[src/rtl/qpu_pkg.sv]
// qpu_pkg: shared reader state type and default geometry for block_reader.
package qpu_pkg;

  localparam int unsigned DEFAULT_BLOCK_SIZE = 256;
  localparam int unsigned DEFAULT_DATA_W     = 32;

  typedef enum logic [1:0] {
    IDLE  = 2'd0,
    READ  = 2'd1,
    DRAIN = 2'd2
  } reader_state_e;

endpackage

[src/rtl/block_reader_skid_fifo.sv]
// skid_fifo: two-entry FIFO between the memory read port and the beat output.
// Push and pop in the same cycle keep occupancy unchanged, including when full.
module skid_fifo
  import qpu_pkg::*;
#(
  parameter int unsigned WIDTH = DEFAULT_DATA_W + 1
) (
  input  logic             clk,
  input  logic             rst_n,
  input  logic             push_i,
  input  logic [WIDTH-1:0] push_data_i,
  input  logic             pop_i,
  output logic             not_empty_o,
  output logic [WIDTH-1:0] head_o,
  output logic [1:0]       count_o
);

  logic [WIDTH-1:0] mem_q [2];
  logic             wr_ptr_q, wr_ptr_d;
  logic             rd_ptr_q, rd_ptr_d;
  logic [1:0]       cnt_q, cnt_d;
  logic             do_push, do_pop;

  // Qualify push/pop against occupancy and compute next pointers and count.
  always_comb begin
    do_pop   = pop_i && (cnt_q != 2'd0);
    do_push  = push_i && ((cnt_q != 2'd2) || do_pop);
    wr_ptr_d = wr_ptr_q ^ do_push;
    rd_ptr_d = rd_ptr_q ^ do_pop;
    cnt_d    = cnt_q;
    if (do_push && !do_pop) begin
      cnt_d = cnt_q + 2'd1;
    end else if (do_pop && !do_push) begin
      cnt_d = cnt_q - 2'd1;
    end
  end

  // Storage, pointers and occupancy; storage clears so the head reads zero in reset.
  always_ff @(posedge clk or negedge rst_n) begin
    if (!rst_n) begin
      for (int unsigned i = 0; i < 2; i++) begin
        mem_q[i] <= '0;
      end
      wr_ptr_q <= 1'b0;
      rd_ptr_q <= 1'b0;
      cnt_q    <= 2'd0;
    end else begin
      if (do_push) begin
        mem_q[wr_ptr_q] <= push_data_i;
      end
      wr_ptr_q <= wr_ptr_d;
      rd_ptr_q <= rd_ptr_d;
      cnt_q    <= cnt_d;
    end
  end

  assign not_empty_o = (cnt_q != 2'd0);
  assign head_o      = mem_q[rd_ptr_q];
  assign count_o     = cnt_q;

endmodule

[src/rtl/block_reader.sv]
// block_reader: streams one BLOCK_SIZE-entry block out of memory as a
// valid/ready beat stream once the writer signals the block is complete.
// Optional feature macro: BLOCK_READER_OVERRUN_EN adds a sticky 'overrun'
// output set by a start_block that arrives while a block is in progress.
module block_reader
  import qpu_pkg::*;
#(
  parameter int unsigned BLOCK_SIZE = DEFAULT_BLOCK_SIZE,
  parameter int unsigned DATA_W     = DEFAULT_DATA_W
) (
  input  logic                          clk,
  input  logic                          rst_n,
  input  logic                          start_block,
  output logic                          rd_en,
  output logic [$clog2(BLOCK_SIZE)-1:0] rd_addr,
  input  logic [DATA_W-1:0]             rd_data,
  output logic                          out_valid,
  input  logic                          out_ready,
  output logic [DATA_W-1:0]             out_data,
  output logic                          out_last,
  output logic                          busy,
  output logic                          block_read_done
`ifdef BLOCK_READER_OVERRUN_EN
  ,
  output logic                          overrun
`endif
);

  localparam int unsigned   AW        = $clog2(BLOCK_SIZE);
  localparam logic [AW-1:0] LAST_ADDR = AW'(BLOCK_SIZE - 1);

  reader_state_e   state_q, state_d;
  logic [AW-1:0]   rd_addr_q, rd_addr_d;
  logic            pend_q;
  logic            pend_last_q;
  logic            done_q;
  logic            pop;
  logic            fifo_valid;
  logic [DATA_W:0] fifo_head;
  logic [1:0]      fifo_cnt;
  logic [2:0]      inflight;

  skid_fifo #(
    .WIDTH (DATA_W + 1)
  ) u_fifo (
    .clk         (clk),
    .rst_n       (rst_n),
    .push_i      (pend_q),
    .push_data_i ({pend_last_q, rd_data}),
    .pop_i       (pop),
    .not_empty_o (fifo_valid),
    .head_o      (fifo_head),
    .count_o     (fifo_cnt)
  );

  assign out_valid       = fifo_valid;
  assign out_data        = fifo_head[DATA_W-1:0];
  assign out_last        = fifo_valid & fifo_head[DATA_W];
  assign pop             = fifo_valid & out_ready;
  assign busy            = (state_q != IDLE);
  assign rd_addr         = rd_addr_q;
  assign block_read_done = done_q;

  // Occupancy is counted after this cycle's pop so a drained slot can be
  // refilled immediately, giving one read per cycle with out_ready high.
  assign inflight = 3'(fifo_cnt) + 3'(pend_q) - 3'(pop);

  // Next-state, read strobe and address sequencing.
  always_comb begin
    state_d   = state_q;
    rd_addr_d = rd_addr_q;
    rd_en     = 1'b0;
    unique case (state_q)
      IDLE: begin
        if (start_block) begin
          state_d   = READ;
          rd_addr_d = '0;
        end
      end
      READ: begin
        rd_en = (inflight < 3'd2);
        if (rd_en) begin
          rd_addr_d = rd_addr_q + AW'(1);
          if (rd_addr_q == LAST_ADDR) begin
            state_d = DRAIN;
          end
        end
      end
      DRAIN: begin
        if (pop && out_last) begin
          state_d = IDLE;
        end
      end
      default: state_d = IDLE;
    endcase
  end

  // State, address, outstanding-read tracking and the done pulse.
  always_ff @(posedge clk or negedge rst_n) begin
    if (!rst_n) begin
      state_q     <= IDLE;
      rd_addr_q   <= '0;
      pend_q      <= 1'b0;
      pend_last_q <= 1'b0;
      done_q      <= 1'b0;
    end else begin
      state_q     <= state_d;
      rd_addr_q   <= rd_addr_d;
      pend_q      <= rd_en;
      pend_last_q <= rd_en && (rd_addr_q == LAST_ADDR);
      done_q      <= pop && out_last;
    end
  end

`ifdef BLOCK_READER_OVERRUN_EN
  logic overrun_q;

  // Sticky flag: a start arrived while a block was still in progress.
  always_ff @(posedge clk or negedge rst_n) begin
    if (!rst_n) begin
      overrun_q <= 1'b0;
    end else if (start_block && busy) begin
      overrun_q <= 1'b1;
    end
  end

  assign overrun = overrun_q;
`endif

endmodule

[config.mk]
export PLATFORM = asap7
export DESIGN_NAME = block_reader
export DESIGN_NICKNAME = d
export VERILOG_FILES = /design/src/rtl/qpu_pkg.sv /design/src/rtl/block_reader_skid_fifo.sv /design/src/rtl/block_reader.sv
export SDC_FILE = /design/constraint.sdc
export NUM_CORES = 1
export LEC_CHECK = 0
export ABC_CLOCK_PERIOD_IN_PS = 388
export BUFFER_PORTS_ARGS = -buffer_cell BUFx2_ASAP7_75t_R
export CELL_PAD_IN_SITES_DETAIL_PLACEMENT = 2
export CELL_PAD_IN_SITES_GLOBAL_PLACEMENT = 2
export CORE_MARGIN = 1
export CORE_UTILIZATION = 38
export CORNER = BC
export DETAILED_ROUTE_END_ITERATION = 7
export GPL_TIMING_DRIVEN = 0
export PLACE_DENSITY_LB_ADDON = 0.1
export SLEW_MARGIN = 20
export SYNTH_ARGS = -nofsm -noshare
export SYNTH_HDL_FRONTEND = slang
export SYNTH_SLANG_ARGS = --single-unit
[constraint.sdc]
# times in ps, capacitances in fF
create_clock -name clk -period 388 [get_ports clk]
set_input_delay 38.8 -clock clk [delete_from_list [all_inputs] [get_ports clk]]
set_output_delay 38.8 -clock clk [all_outputs]
set_load 5 [all_outputs]
==> metrics.csv, run 1 <==
stage,metric,value,unit
cells_and_area,final_common_cell,BUFx2,
synthesis,synth_cell_types,31,
run_status,status,finished clean,
detailed_routing,wl_per_cell,2.07,um
cells_and_area,layout-drive-gt1-share,0.347,
synthesis,synth-warning-count,1,
timing,setup-violations-final,0,
power,vdd_ir_drop_max,3.85,mV
timing,min_period_over_period,0.661,
place,place_congestion,0.536,
grt,grt_util_m4,0.0208,
timing,finalCriticalPeriod,256,ps
grt,grt-ovfl-total,0,
grt,grt_max_degree,33,
synthesis,yosysTopAreaCellShare,0.499,
floorplan,die_x,14.9,um
grt,grt_usage,0.0846,
setup_path,worstRegToRegCells,6,
setup_path,r2r-end,u_fifo.mem_q[44]$_DFFE_PN0P_,
cts,htreeDepth,3,
setup_path,rr_startpoint,u_fifo.count_o[0]$_DFFE_PN0P_,
detailed_routing,antenna_left,0,
grt,grtUsagem2,0.184,
cells_and_area,area_delta_synth_final,22.4,%
place,hpwl,1100,um
timing,fin_skew,2.78,ps
setup_path,cp.arrival,218,ps
cells_and_area,final_cell_mix,"BUFx2, DFFASRHQNx1, TIEHIx1",
timing,setup_slack,132,ps
setup_path,worstSetupPathType,reg -> out,
cells_and_area,diodes,0,
cts,cts_sinks,83,
setup_path,cp.required,349,ps
grt,grt_pass1_wl,2410,um
timing,rsz0062_at_grt,no,
cts,ctsRootBufferMaster,BUFx4,
place,dp.cells,717,
cts,hold_buffers,1,
cts,numCtsBuffers,9,
power,power_leakage,0.0360,uW
timing,slew_headroom,0.750,
synthesis,seq_area_frac_synth,0.499,
power,powerDensity,27500,nW/um^2
cells_and_area,final_cells,731,
hold_path,holdPathEnd,u_fifo.mem_q[44]$_DFFE_PN0P_,
floorplan,core-area,162,um^2
setup_path,endpoint_kind,output port,
floorplan,fp.dieH,14.9,um
cts,cts.reportedPaths.clkPinSlew,17,ps
detailed_routing,drc,0,
timing,hold_viol_final,0,
cts,tritoncts,built,
detailed_routing,routed_wl,1510,um
hold_path,whs_path_depth,2,
setup_path,critical_path.max_fanout,10,
synthesis,postSynthCellCount,460,
hold_path,worstHoldStart,rd_data[11],
setup_path,regToRegSetupSlack,197,ps
hold_path,hold_class,in -> reg,
setup_path,startpoint_type,flop,
detailed_routing,via_count,4746,
grt,use_m3,0.176,
detailed_routing,firstDrtPassIters,3,
detailed_routing,viasPerCell,6.49,
timing,worstMarginPinSlew,80.0,ps
synthesis,ys_seq_elements,83,
cts,clock_latency,48,ps
timing,setup_tns,0,ps
cts,clk_path_buf_depth,2,
detailed_routing,drt_iter0_drc,111,
synthesis,synth_top_cell_by_area,DFFASRHQNx1,
cts,cts_resized,0,
floorplan,initial_core_util,0.388,
cts,cts_setup_buffers,0,
grt,grt_pass1_vias,4826,
place,dpl_worst_slack,184,ps
synthesis,synth_area,63.0,um^2
synthesis,synth.avg_cell_area,0.137,um^2
cells_and_area,fin_nets,671,
timing,timing.fmax,3900,MHz
floorplan,boundaryPins,81,
grt,grt.busiest_layer,M2,
floorplan,die_area,221,um^2
flow_run,cap_violations,0,
floorplan,rows,47,
place,io_buffers,79,
timing,finalMaxSlewViolations,0,
synthesis,synth_area_leaders,"DFFASRHQNx1, OA21x2, INVx1",
## worst max path at each step
stage | from | to | slack, ps | depth (start not counted)
5_1_grt | u_fifo.rd_ptr_q$_DFF_PN0_ | out_data[14] | 121 | 5
3_3_place_gp | u_fifo.rd_ptr_q$_DFF_PN0_ | out_data[13] | 183 | 5
6_report | u_fifo.rd_ptr_q$_DFF_PN0_ | out_data[22] | 132 | 5
2_1_floorplan | u_fifo.rd_ptr_q$_DFF_PN0_ | out_data[10] | 210 | 4
3_5_place_dp | u_fifo.rd_ptr_q$_DFF_PN0_ | out_data[14] | 184 | 5
4_1_cts | u_fifo.rd_ptr_q$_DFF_PN0_ | out_data[14] | 129 | 5
## cell usage after synthesis
master / number
OR3x1: 34
OR4x1: 3
XNOR2x2: 2
OR3x2: 1
BUFx2: 29
AND3x1: 34
AO21x1: 35
AND4x1: 4
OA211x2: 5
AND2x4: 1
AO31x2: 1
INVx1: 81
DFFASRHQNx1: 83
AND2x2: 6
OR2x2: 3
BUFx4f: 1
OAI21x1: 2
AOI211x1: 1
AND5x1: 2
AO221x1: 5
OR4x2: 1
NOR2x1: 7
OR5x1: 1
AO21x2: 1
NAND2x1: 38
OA21x2: 69
BUFx3: 4
TIEHIx1: 1
AOI21x1: 3
AO211x2: 1
OA31x2: 1
## layout make-up
cell class,count,area [um^2]
multi-input cells,261,25.4
repair buffers,82,6.47
clock buffers,13,1.31
flip-flops and latches,83,31.5
fillers,1110,85.3
well taps,94,2.74
plain buffers,34,2.58
inverters,81,3.54
tie cells,83,3.63
## routing by layer
layer  routed length, um  vias up  part of all wire
M1                     -     1768                 -
M2                   601     2687              0.40
M3                   754      237              0.50
M4                   105       54             0.069
M5                    52        0             0.034
M6                     0        0                 0
M7                     0        -                 0
## worst max-delay path: stages, from the launching register on
cell         delay [ps]
DFFASRHQNx1          52
BUFx2                31
BUFx2                34
NAND2x1              14
OA21x2               17
BUFx2                19
## registers in the layout, summed over array words and instances (netlist names)
signal	cells
u_fifo.mem_q	66
rd_addr	8
state_q	2
u_fifo.count_o	2
block_read_done	1
pend_last_q	1
pend_q	1
u_fifo.rd_ptr_q	1
u_fifo.wr_ptr_q	1
## through the flow
step	power [uW]	cell area, um^2	util	hold slack, ps
after floorplan	1690	66.6	-	21.9
after global placement	1950	75.1	0.462	39.2
after detailed placement	1960	75.7	0.466	39.5
after CTS	2140	77.1	0.475	4.57
after global routing	2210	77.1	0.475	2.98
final	2120	77.1	0.475	6.72
## cell families after synthesis
logic type      share of synthesized area
simple gates                        0.192
compound gates                      0.206
buf+inv                            0.0972
flops                               0.499
xor+xnor                          0.00509
other cells                      0.000694
## power by group
group | switching (uW) | internal [uW] | total, uW
Clock | 102 | 76.9 | 179
Combinational | 731 | 582 | 1310
Sequential | 86.9 | 546 | 633
Total | 920 | 1200 | 2120
Note: power is estimated with default switching activity, not from simulation.
==> run 2: changes to the inputs <==
- ABC_CLOCK_PERIOD_IN_PS: 388 -> 210
- CORE_UTILIZATION: 38 -> 34
- clock period: 388 -> 210 ps (I/O delays scaled with it)
==> run 2 against run 1 <==
The run now ends with hold timing unresolved. Hold slack lost 24 ps. Combinational power increased by 110%. Non-clock buffer count increased by 46. Clock power up 150%. Sequential cell count unchanged. Critical path type unchanged. Largest power group unchanged.
==> metrics.csv, run 2 (synthesis gave the netlist of run 1 again) <==
stage,metric,value,unit,change
run_status,status,"finished, violations left",,
run_status,violations,hold timing,,
detailed_routing,viasPerCell,6.17,,-5.0%
power,clkPwrFrac,0.102,,+0.018
power,intPower,2590,uW,+110%
setup_path,worstSetupPathType,reg -> out,,
cts,clk_path_buf_depth,2,,unchanged
cts,clock_latency,48,ps,about the same
setup_path,endpoint_kind,output port,,
cts,cts.reportedPaths.clkPinSlew,19,ps,+2 ps
cts,tritoncts,built,,
timing,worstMarginPinSlew,280,ps,+200 ps
floorplan,initial_core_util,0.344,,-0.0436
timing,finalCriticalPeriod,207,ps,
detailed_routing,dr_wl_m4,83,um,-21%
setup_path,rr_startpoint,u_fifo.count_o[0]$_DFFE_PN0P_,,
setup_path,worstRegToRegCells,7,,+1
setup_path,cp_top_family,buffers and inverters,,
detailed_routing,drt_iter0_drc,109,,-1.8%
flow_run,cap_violations,0,,unchanged
power,switching_share,0.409,,-0.0238
floorplan,boundaryPins,81,,unchanged
power,seq_power_share,0.268,,-0.030
cts,numCtsBuffers,9,,unchanged
setup_path,worstPathCellList,BUFx6f -> BUFx3 -> OA21x2 -> BUFx2,,
setup_path,regToRegSetupSlack,10,ps,-187 ps
detailed_routing,wl_per_cell,2.03,um,-2.0%
cells_and_area,final_cells,786,,+7.5%
timing,slew_headroom,0.126,,-0.624
setup_path,cp.arrival,186,ps,-32 ps
grt,grt_pass1_wl,2500,um,+3.7%
setup_path,cp.required,189,ps,-160 ps
grt,grt-ovfl-total,0,,unchanged
detailed_routing,dr_wl_m3,788,um,+4.5%
cells_and_area,layout-drive-gt1-share,0.398,,+0.0510
detailed_routing,antenna_left,0,,unchanged
detailed_routing,routed_wl,1590,um,+5.4%
cells_and_area,final_common_cell,BUFx2,,
grt,grt_max_degree,84,,+150%
hold_path,hold_class,in -> async,,
detailed_routing,wirelength_m2,679,um,+13%
grt,grt_usage,0.0807,,-0.00399
detailed_routing,drc,0,,unchanged
power,pwr-share-comb,0.630,,+0.012
cells_and_area,largest_reg_flops,66,,unchanged
floorplan,fp.dieH,15.6,um,+4.9%
cts,htreeDepth,3,,unchanged
cells_and_area,multi_input_area,25.6,um^2,+0.92%
timing,rsz0062_at_grt,yes,,
setup_path,worst-path-buf-inv,3,,unchanged
place,hpwl,1080,um,-1.5%
timing,setup-violations-final,0,,unchanged
cells_and_area,final-seq-area,31.5,um^2,unchanged
timing,fin_skew,3.27,ps,+0.485 ps
power,power_leakage,0.0415,uW,+15%
floorplan,rows,50,,+6.4%
place,dp.cells,721,,+0.56%
setup_path,startpoint_type,flop,,
grt,grt_pass1_vias,4974,,+3.1%
cells_and_area,fillCellCount,1212,,+9.2%
power,switchingPower,1790,uW,+95%
power,powerDensity,52500,nW/um^2,+90%
timing,hold_viol_final,5,,+5
setup_path,cp_slowest_stage_delay,54,ps,+2 ps
cells_and_area,fin_nets,717,,+6.9%
place,io_buffers,79,,unchanged
cells_and_area,area_delta_synth_final,32.5,%,
timing,whs,-17.7,ps,-24.5 ps
setup_path,critPathSlowestCell,DFFASRHQNx1,,
detailed_routing,via_count,4849,,+2.2%
cells_and_area,top_register,u_fifo.mem_q,,
cells_and_area,diodes,0,,unchanged
cts,ctsRootBufferMaster,BUFx4,,
timing,finalMaxSlewViolations,0,,unchanged
timing,timing.fmax,4830,MHz,
timing,min_period_over_period,0.986,,
power,vdd_ir_drop_max,9.24,mV,+140%
detailed_routing,firstDrtPassIters,3,,unchanged
cells_and_area,final_cell_mix,"BUFx2, DFFASRHQNx1, TIEHIx1",,
setup_path,critical_path.max_fanout,10,,unchanged
floorplan,die_x,15.6,um,+4.9%
floorplan,core-area,183,um^2,+13%
floorplan,die_area,244,um^2,+10%
place,place_congestion,0.541,,+1.0%
cts,cts_sinks,83,,unchanged
setup_path,r2r-end,u_fifo.mem_q[58]$_DFFE_PN0P_,,
run 2: cell types whose count changed in the layout (fill, tap and decap cells not counted), sizes merged:
cell / delta
BUF: +47
INV: +2
run 2: cell type report:
cell class                      instances  share of cell area
Tie cell                               83              0.0435
Sequential cell                        83               0.377
Clock buffer                           14              0.0229
Buffer                                 31              0.0356
Timing Repair Buffer                  131               0.135
Inverter                               81              0.0424
Clock inverter                          2             0.00192
Multi-Input combinational cell        261               0.307
Tap cell                              100              0.0349
run 2: how the worst max path moves through the flow:
| stage | startpoint | to | slack (ps) | cells past startpoint |
|---|---|---|---|---|
| after floorplan | rd_addr[2]$_DFFE_PN0P_ | state_q[0]$_DFFE_PN0P_ | 34 | 4 |
| after global placement | u_fifo.rd_ptr_q$_DFF_PN0_ | out_data[13] | 24 | 5 |
| after detailed placement | pend_q$_DFF_PN0_ | u_fifo.mem_q[44]$_DFFE_PN0P_ | 23 | 6 |
| after CTS | u_fifo.rd_ptr_q$_DFF_PN0_ | out_data[10] | -2 | 5 |
| after global routing | u_fifo.rd_ptr_q$_DFF_PN0_ | out_data[19] | -7 | 5 |
| final | u_fifo.rd_ptr_q$_DFF_PN0_ | out_data[25] | 3 | 4 |
run 2: per-layer routing:
metal | GRT usage | share of wire | up-vias
M2 | 0.183 | 0.43 | 2733
M4 | 0.0188 | 0.052 | 51
M6 | 0 | 0 | 0
M7 | 0 | 0 | -
M1 | - | - | 1863
M5 | 0.0246 | 0.027 | 0
M3 | 0.166 | 0.49 | 202
run 2: power groups by stage:
stage | clock network, uW | logic, uW | registers, uW
floorplan | 0 | 1950 | 1170
global placement | 0 | 2410 | 1190
detailed placement | 0 | 2430 | 1190
CTS | 452 | 2530 | 1170
global route | 472 | 2880 | 1190
finish | 446 | 2760 | 1170
run 2: worst reg2reg max path: cells and delay by family, from the launching register on:
family                 cells  stage delay (ps)
AOI/OAI and AO/OA          2               50
buffers and inverters      4               72
DFF                        1               41
and+or+nand+nor            1               24
run 2: timing repair:
| action | in CTS | in global routing |
|---|---|---|
| cloned | 0 | 1 |
| setup endpoints to repair | 34 | 34 |
| resized for setup | 17 | 75 |
| pin swaps | 1 | 2 |
| setup buffers | 10 | 4 |
| hold buffers | 37 | 0 |
| endpoints found under the hold margin | 50 | 0 |
run 2: stage by stage:
| stage | utilization | cell area [um^2] | setup TNS, ps | power (uW) | setup WS [ps] |
|---|---|---|---|---|---|
| after global routing | 0.456 | 83.5 | -152 | 4540 | -6.68 |
| after floorplan | - | 66.6 | 0 | 3120 | 33.8 |
| after detailed placement | 0.411 | 75.3 | 0 | 3620 | 22.6 |
| final | 0.456 | 83.5 | 0 | 4380 | 3.03 |
| after CTS | 0.443 | 81.1 | -25.6 | 4150 | -2.01 |
| after global placement | 0.411 | 75.3 | 0 | 3600 | 24.3 |
==> run 3: changes to the inputs <==
- ABC_AREA: default -> 1
- CORE_UTILIZATION: 34 -> 35
==> run 3 against run 2 <==
Combinational power shrank 16%. Via count decreased by 4.9%. Sequential power is essentially flat. Hold slack improved by 21 ps. The flow now finishes without violations. Total power down 9.5%. Sequential share of layout area up 0.28 points. Highest routed layer unchanged. Largest cell class unchanged.
==> metrics.csv, run 3 <==
stage,metric,value,unit,change
setup_path,crit_start,u_fifo.count_o[0]$_DFFE_PN0P_,,
power,pwr-share-comb,0.585,,-0.045
place,place_area,74.1,um^2,-1.5%
timing,timing.fmax,4870,MHz,+0.70%
detailed_routing,drc,0,,unchanged
power,power_leakage,0.0396,uW,-4.6%
detailed_routing,routed_wl,1530,um,-4.1%
cts,tritoncts,built,,
synthesis,ys.flop_type,DFFASRHQNx1,,
cts,cts.reportedPaths.clkPinSlew,20,ps,about the same
cells_and_area,final_cell_mix,"BUFx2, DFFASRHQNx1, TIEHIx1",,
cells_and_area,top_register,u_fifo.mem_q,,
grt,grt-ovfl-total,0,,unchanged
power,clkPwrFrac,0.114,,+0.012
cells_and_area,final_common_cell,BUFx2,,
detailed_routing,drt_iter0_drc,82,,-25%
floorplan,die_area,232,um^2,-4.8%
cells_and_area,diodes,0,,unchanged
timing,slew_headroom,0.752,,+0.627
place,io_buffers,80,,+1.3%
cts,htreeDepth,3,,unchanged
power,switching_share,0.437,,+0.0282
cts,clock_latency,49,ps,about the same
timing,fin_skew,3.51,ps,+0.245 ps
timing,whs,3.50,ps,+21.2 ps
cells_and_area,multi_input_area,26.4,um^2,+3.2%
synthesis,synth_cell_types,24,,-23%
floorplan,core-area,171,um^2,-6.7%
hold_path,hold_class,in -> reg,,
setup_path,cp.arrival,240,ps,+54 ps
timing,rsz0062_at_grt,yes,,
grt,grt_usage,0.0835,,+0.00281
synthesis,synth.avg_cell_area,0.152,um^2,+11%
hold_path,worstHoldStart,start_block,,
floorplan,die_x,15.2,um,-2.4%
cts,ctsRootBufferMaster,BUFx4,,
power,powerDensity,47800,nW/um^2,-8.8%
grt,grt_pass1_vias,4788,,-3.7%
setup_path,startpoint_type,flop,,
detailed_routing,antenna_left,0,,unchanged
setup_path,rr_startpoint,u_fifo.count_o[0]$_DFFE_PN0P_,,
cts,numCtsBuffers,9,,unchanged
cells_and_area,area_delta_synth_final,35.3,%,
synthesis,synth_area,61.3,um^2,-2.8%
timing,min_period_over_period,0.979,,-0.00684
cts,cts_sinks,83,,unchanged
detailed_routing,via_count,4612,,-4.9%
setup_path,endpoint_kind,flop,,
synthesis,synth_top_cell_by_area,DFFASRHQNx1,,
synthesis,yosysTopAreaCellShare,0.513,,+0.0141
place,dp.cells,663,,-8.0%
flow_run,cap_violations,0,,unchanged
cells_and_area,fin_nets,694,,-3.2%
place,hpwl,1040,um,-4.1%
cells_and_area,layout-drive-gt1-share,0.382,,-0.0164
synthesis,synth_common_cells,"DFFASRHQNx1, NOR2x1, AO21x1",,
detailed_routing,firstDrtPassIters,3,,unchanged
power,intPower,2230,uW,-14%
floorplan,fp.dieH,15.2,um,-2.4%
grt,grt_max_degree,33,,-61%
setup_path,worstSetupPathType,reg -> reg,,
synthesis,async_reset_ff_frac,1.00,,unchanged
run_status,status,finished clean,,
timing,worstMarginPinSlew,79.3,ps,-201 ps
setup_path,cp.required,244,ps,+55 ps
power,seq_power_share,0.301,,+0.033
floorplan,boundaryPins,81,,unchanged
power,switchingPower,1730,uW,-3.3%
timing,setup-violations-final,0,,unchanged
cells_and_area,fillCellCount,1156,,-4.6%
place,place_congestion,0.553,,+2.2%
synthesis,seq_area_frac_synth,0.513,,+0.0141
synthesis,postSynthCellCount,403,,-12%
cells_and_area,final_cells,759,,-3.4%
synthesis,synth-warning-count,1,,unchanged
synthesis,yosysMostFrequentCell,DFFASRHQNx1,,
cells_and_area,largest_reg_flops,66,,unchanged
floorplan,rows,48,,-4.0%
timing,finalMaxSlewViolations,0,,unchanged
floorplan,initial_core_util,0.359,,+0.0145
setup_path,critical_path.max_fanout,10,,unchanged
grt,grt_pass1_wl,2430,um,-2.8%
detailed_routing,viasPerCell,6.08,,-1.5%
timing,hold_viol_final,0,,-5
cts,clk_path_buf_depth,2,,unchanged
synthesis,ys_seq_elements,83,,unchanged
timing,finalCriticalPeriod,206,ps,-1.44 ps
power,vdd_ir_drop_max,9.33,mV,+0.94%
cells_and_area,stdcell_area,82.9,um^2,-0.73%
detailed_routing,wl_per_cell,2.01,um,-0.67%
cells_and_area,final-seq-area,31.5,um^2,unchanged
synthesis,synth_area_leaders,"DFFASRHQNx1, NOR2x1, AO21x1",,
==> run 3: cell types whose count changed in the layout (fill, tap and decap cells not counted), sizes merged, moves of 29 or more <==
cell / previous run / this run
NOR2: 7 / 83
AOI21: 3 / 35
AND3: 34 / 5
OR3: 35 / 1
AO21: 36 / 71
OA21: 69 / 1
INV: 83 / 29
==> run 3: worst paths after layout <==
check / to / slack (ps) / cells after the start
max in group asynchronous: u_fifo.mem_q[32]$_DFFE_PN0P_ / 161 / 4
max: u_fifo.mem_q[62]$_DFFE_PN0P_ / 4 / 8
max reg2reg: u_fifo.mem_q[62]$_DFFE_PN0P_ / 4 / 8
min reg2reg: rd_addr[4]$_DFFE_PN0P_ / 41 / 1
min: state_q[0]$_DFFE_PN0P_ / 3 / 3
min in group asynchronous: state_q[0]$_DFFE_PN0P_ / 10 / 4
==> run 3: metal layers <==
layer  global-route usage  up-vias  routed length [um]
M1                      -     1724                   -
M2                  0.184     2637                 622
M3                  0.177      202                 777
M4                 0.0175       49                  76
M5                 0.0272        0                  52
M6                      0        0                   0
M7                      0        -                   0
==> run 3: cell type report <==
class	instances	share of cell area
timing repair buffer	162	0.152
buffer	21	0.0313
multi-input combinational	271	0.319
sequential	83	0.380
inverter	27	0.0158
clock buffer	14	0.0232
tie	83	0.0438
tap	96	0.0338
clock inverter	2	0.00176
==> run 3: worst max-delay path, stage by stage, from the launching register on <==
cell and delay, ps:
DFFASRHQNx1 56, BUFx3 21, INVx2 6, NOR2x1 6, AO21x2 26, NOR2x2 12, BUFx6f 19, BUFx3 23
AO21x1 17
==> run 3: metrics by stage <==
stage	power (uW)	worst slack [ps]	utilization	setup TNS, ps
after floorplan	2930	34.1	-	0
after global placement	3360	18.9	0.430	0
after detailed placement	3400	15.3	0.434	0
after CTS	3920	0.0248	0.479	0
after global routing	4110	-1.78	0.485	-17.1
final	3970	4.47	0.485	0
==> run 3: logic make-up after synthesis <==
family	after synthesis	synth area share
AO/OA/AOI/OAI	123	0.202
XOR/XNOR	7	0.0183
AND/OR/NAND/NOR	141	0.210
other	1	0.000714
flip-flops	83	0.513
buffers and inverters	48	0.0554
==> run 3: power by group through the flow <==
stage	registers [uW]	logic [uW]	clock network (uW)
floorplan	1190	1740	0
global placement	1200	2160	0
detailed placement	1210	2180	0
CTS	1200	2260	459
global route	1210	2420	477
finish	1190	2320	452
==> run 3: repair_timing <==
item / in CTS / in global routing
resized for setup: 17 / 12
setup buffers: 3 / 9
hold endpoints to repair: 88 / 0
endpoints found under the setup margin: 33 / 82
hold buffers: 68 / 0
pin swaps: 2 / 3
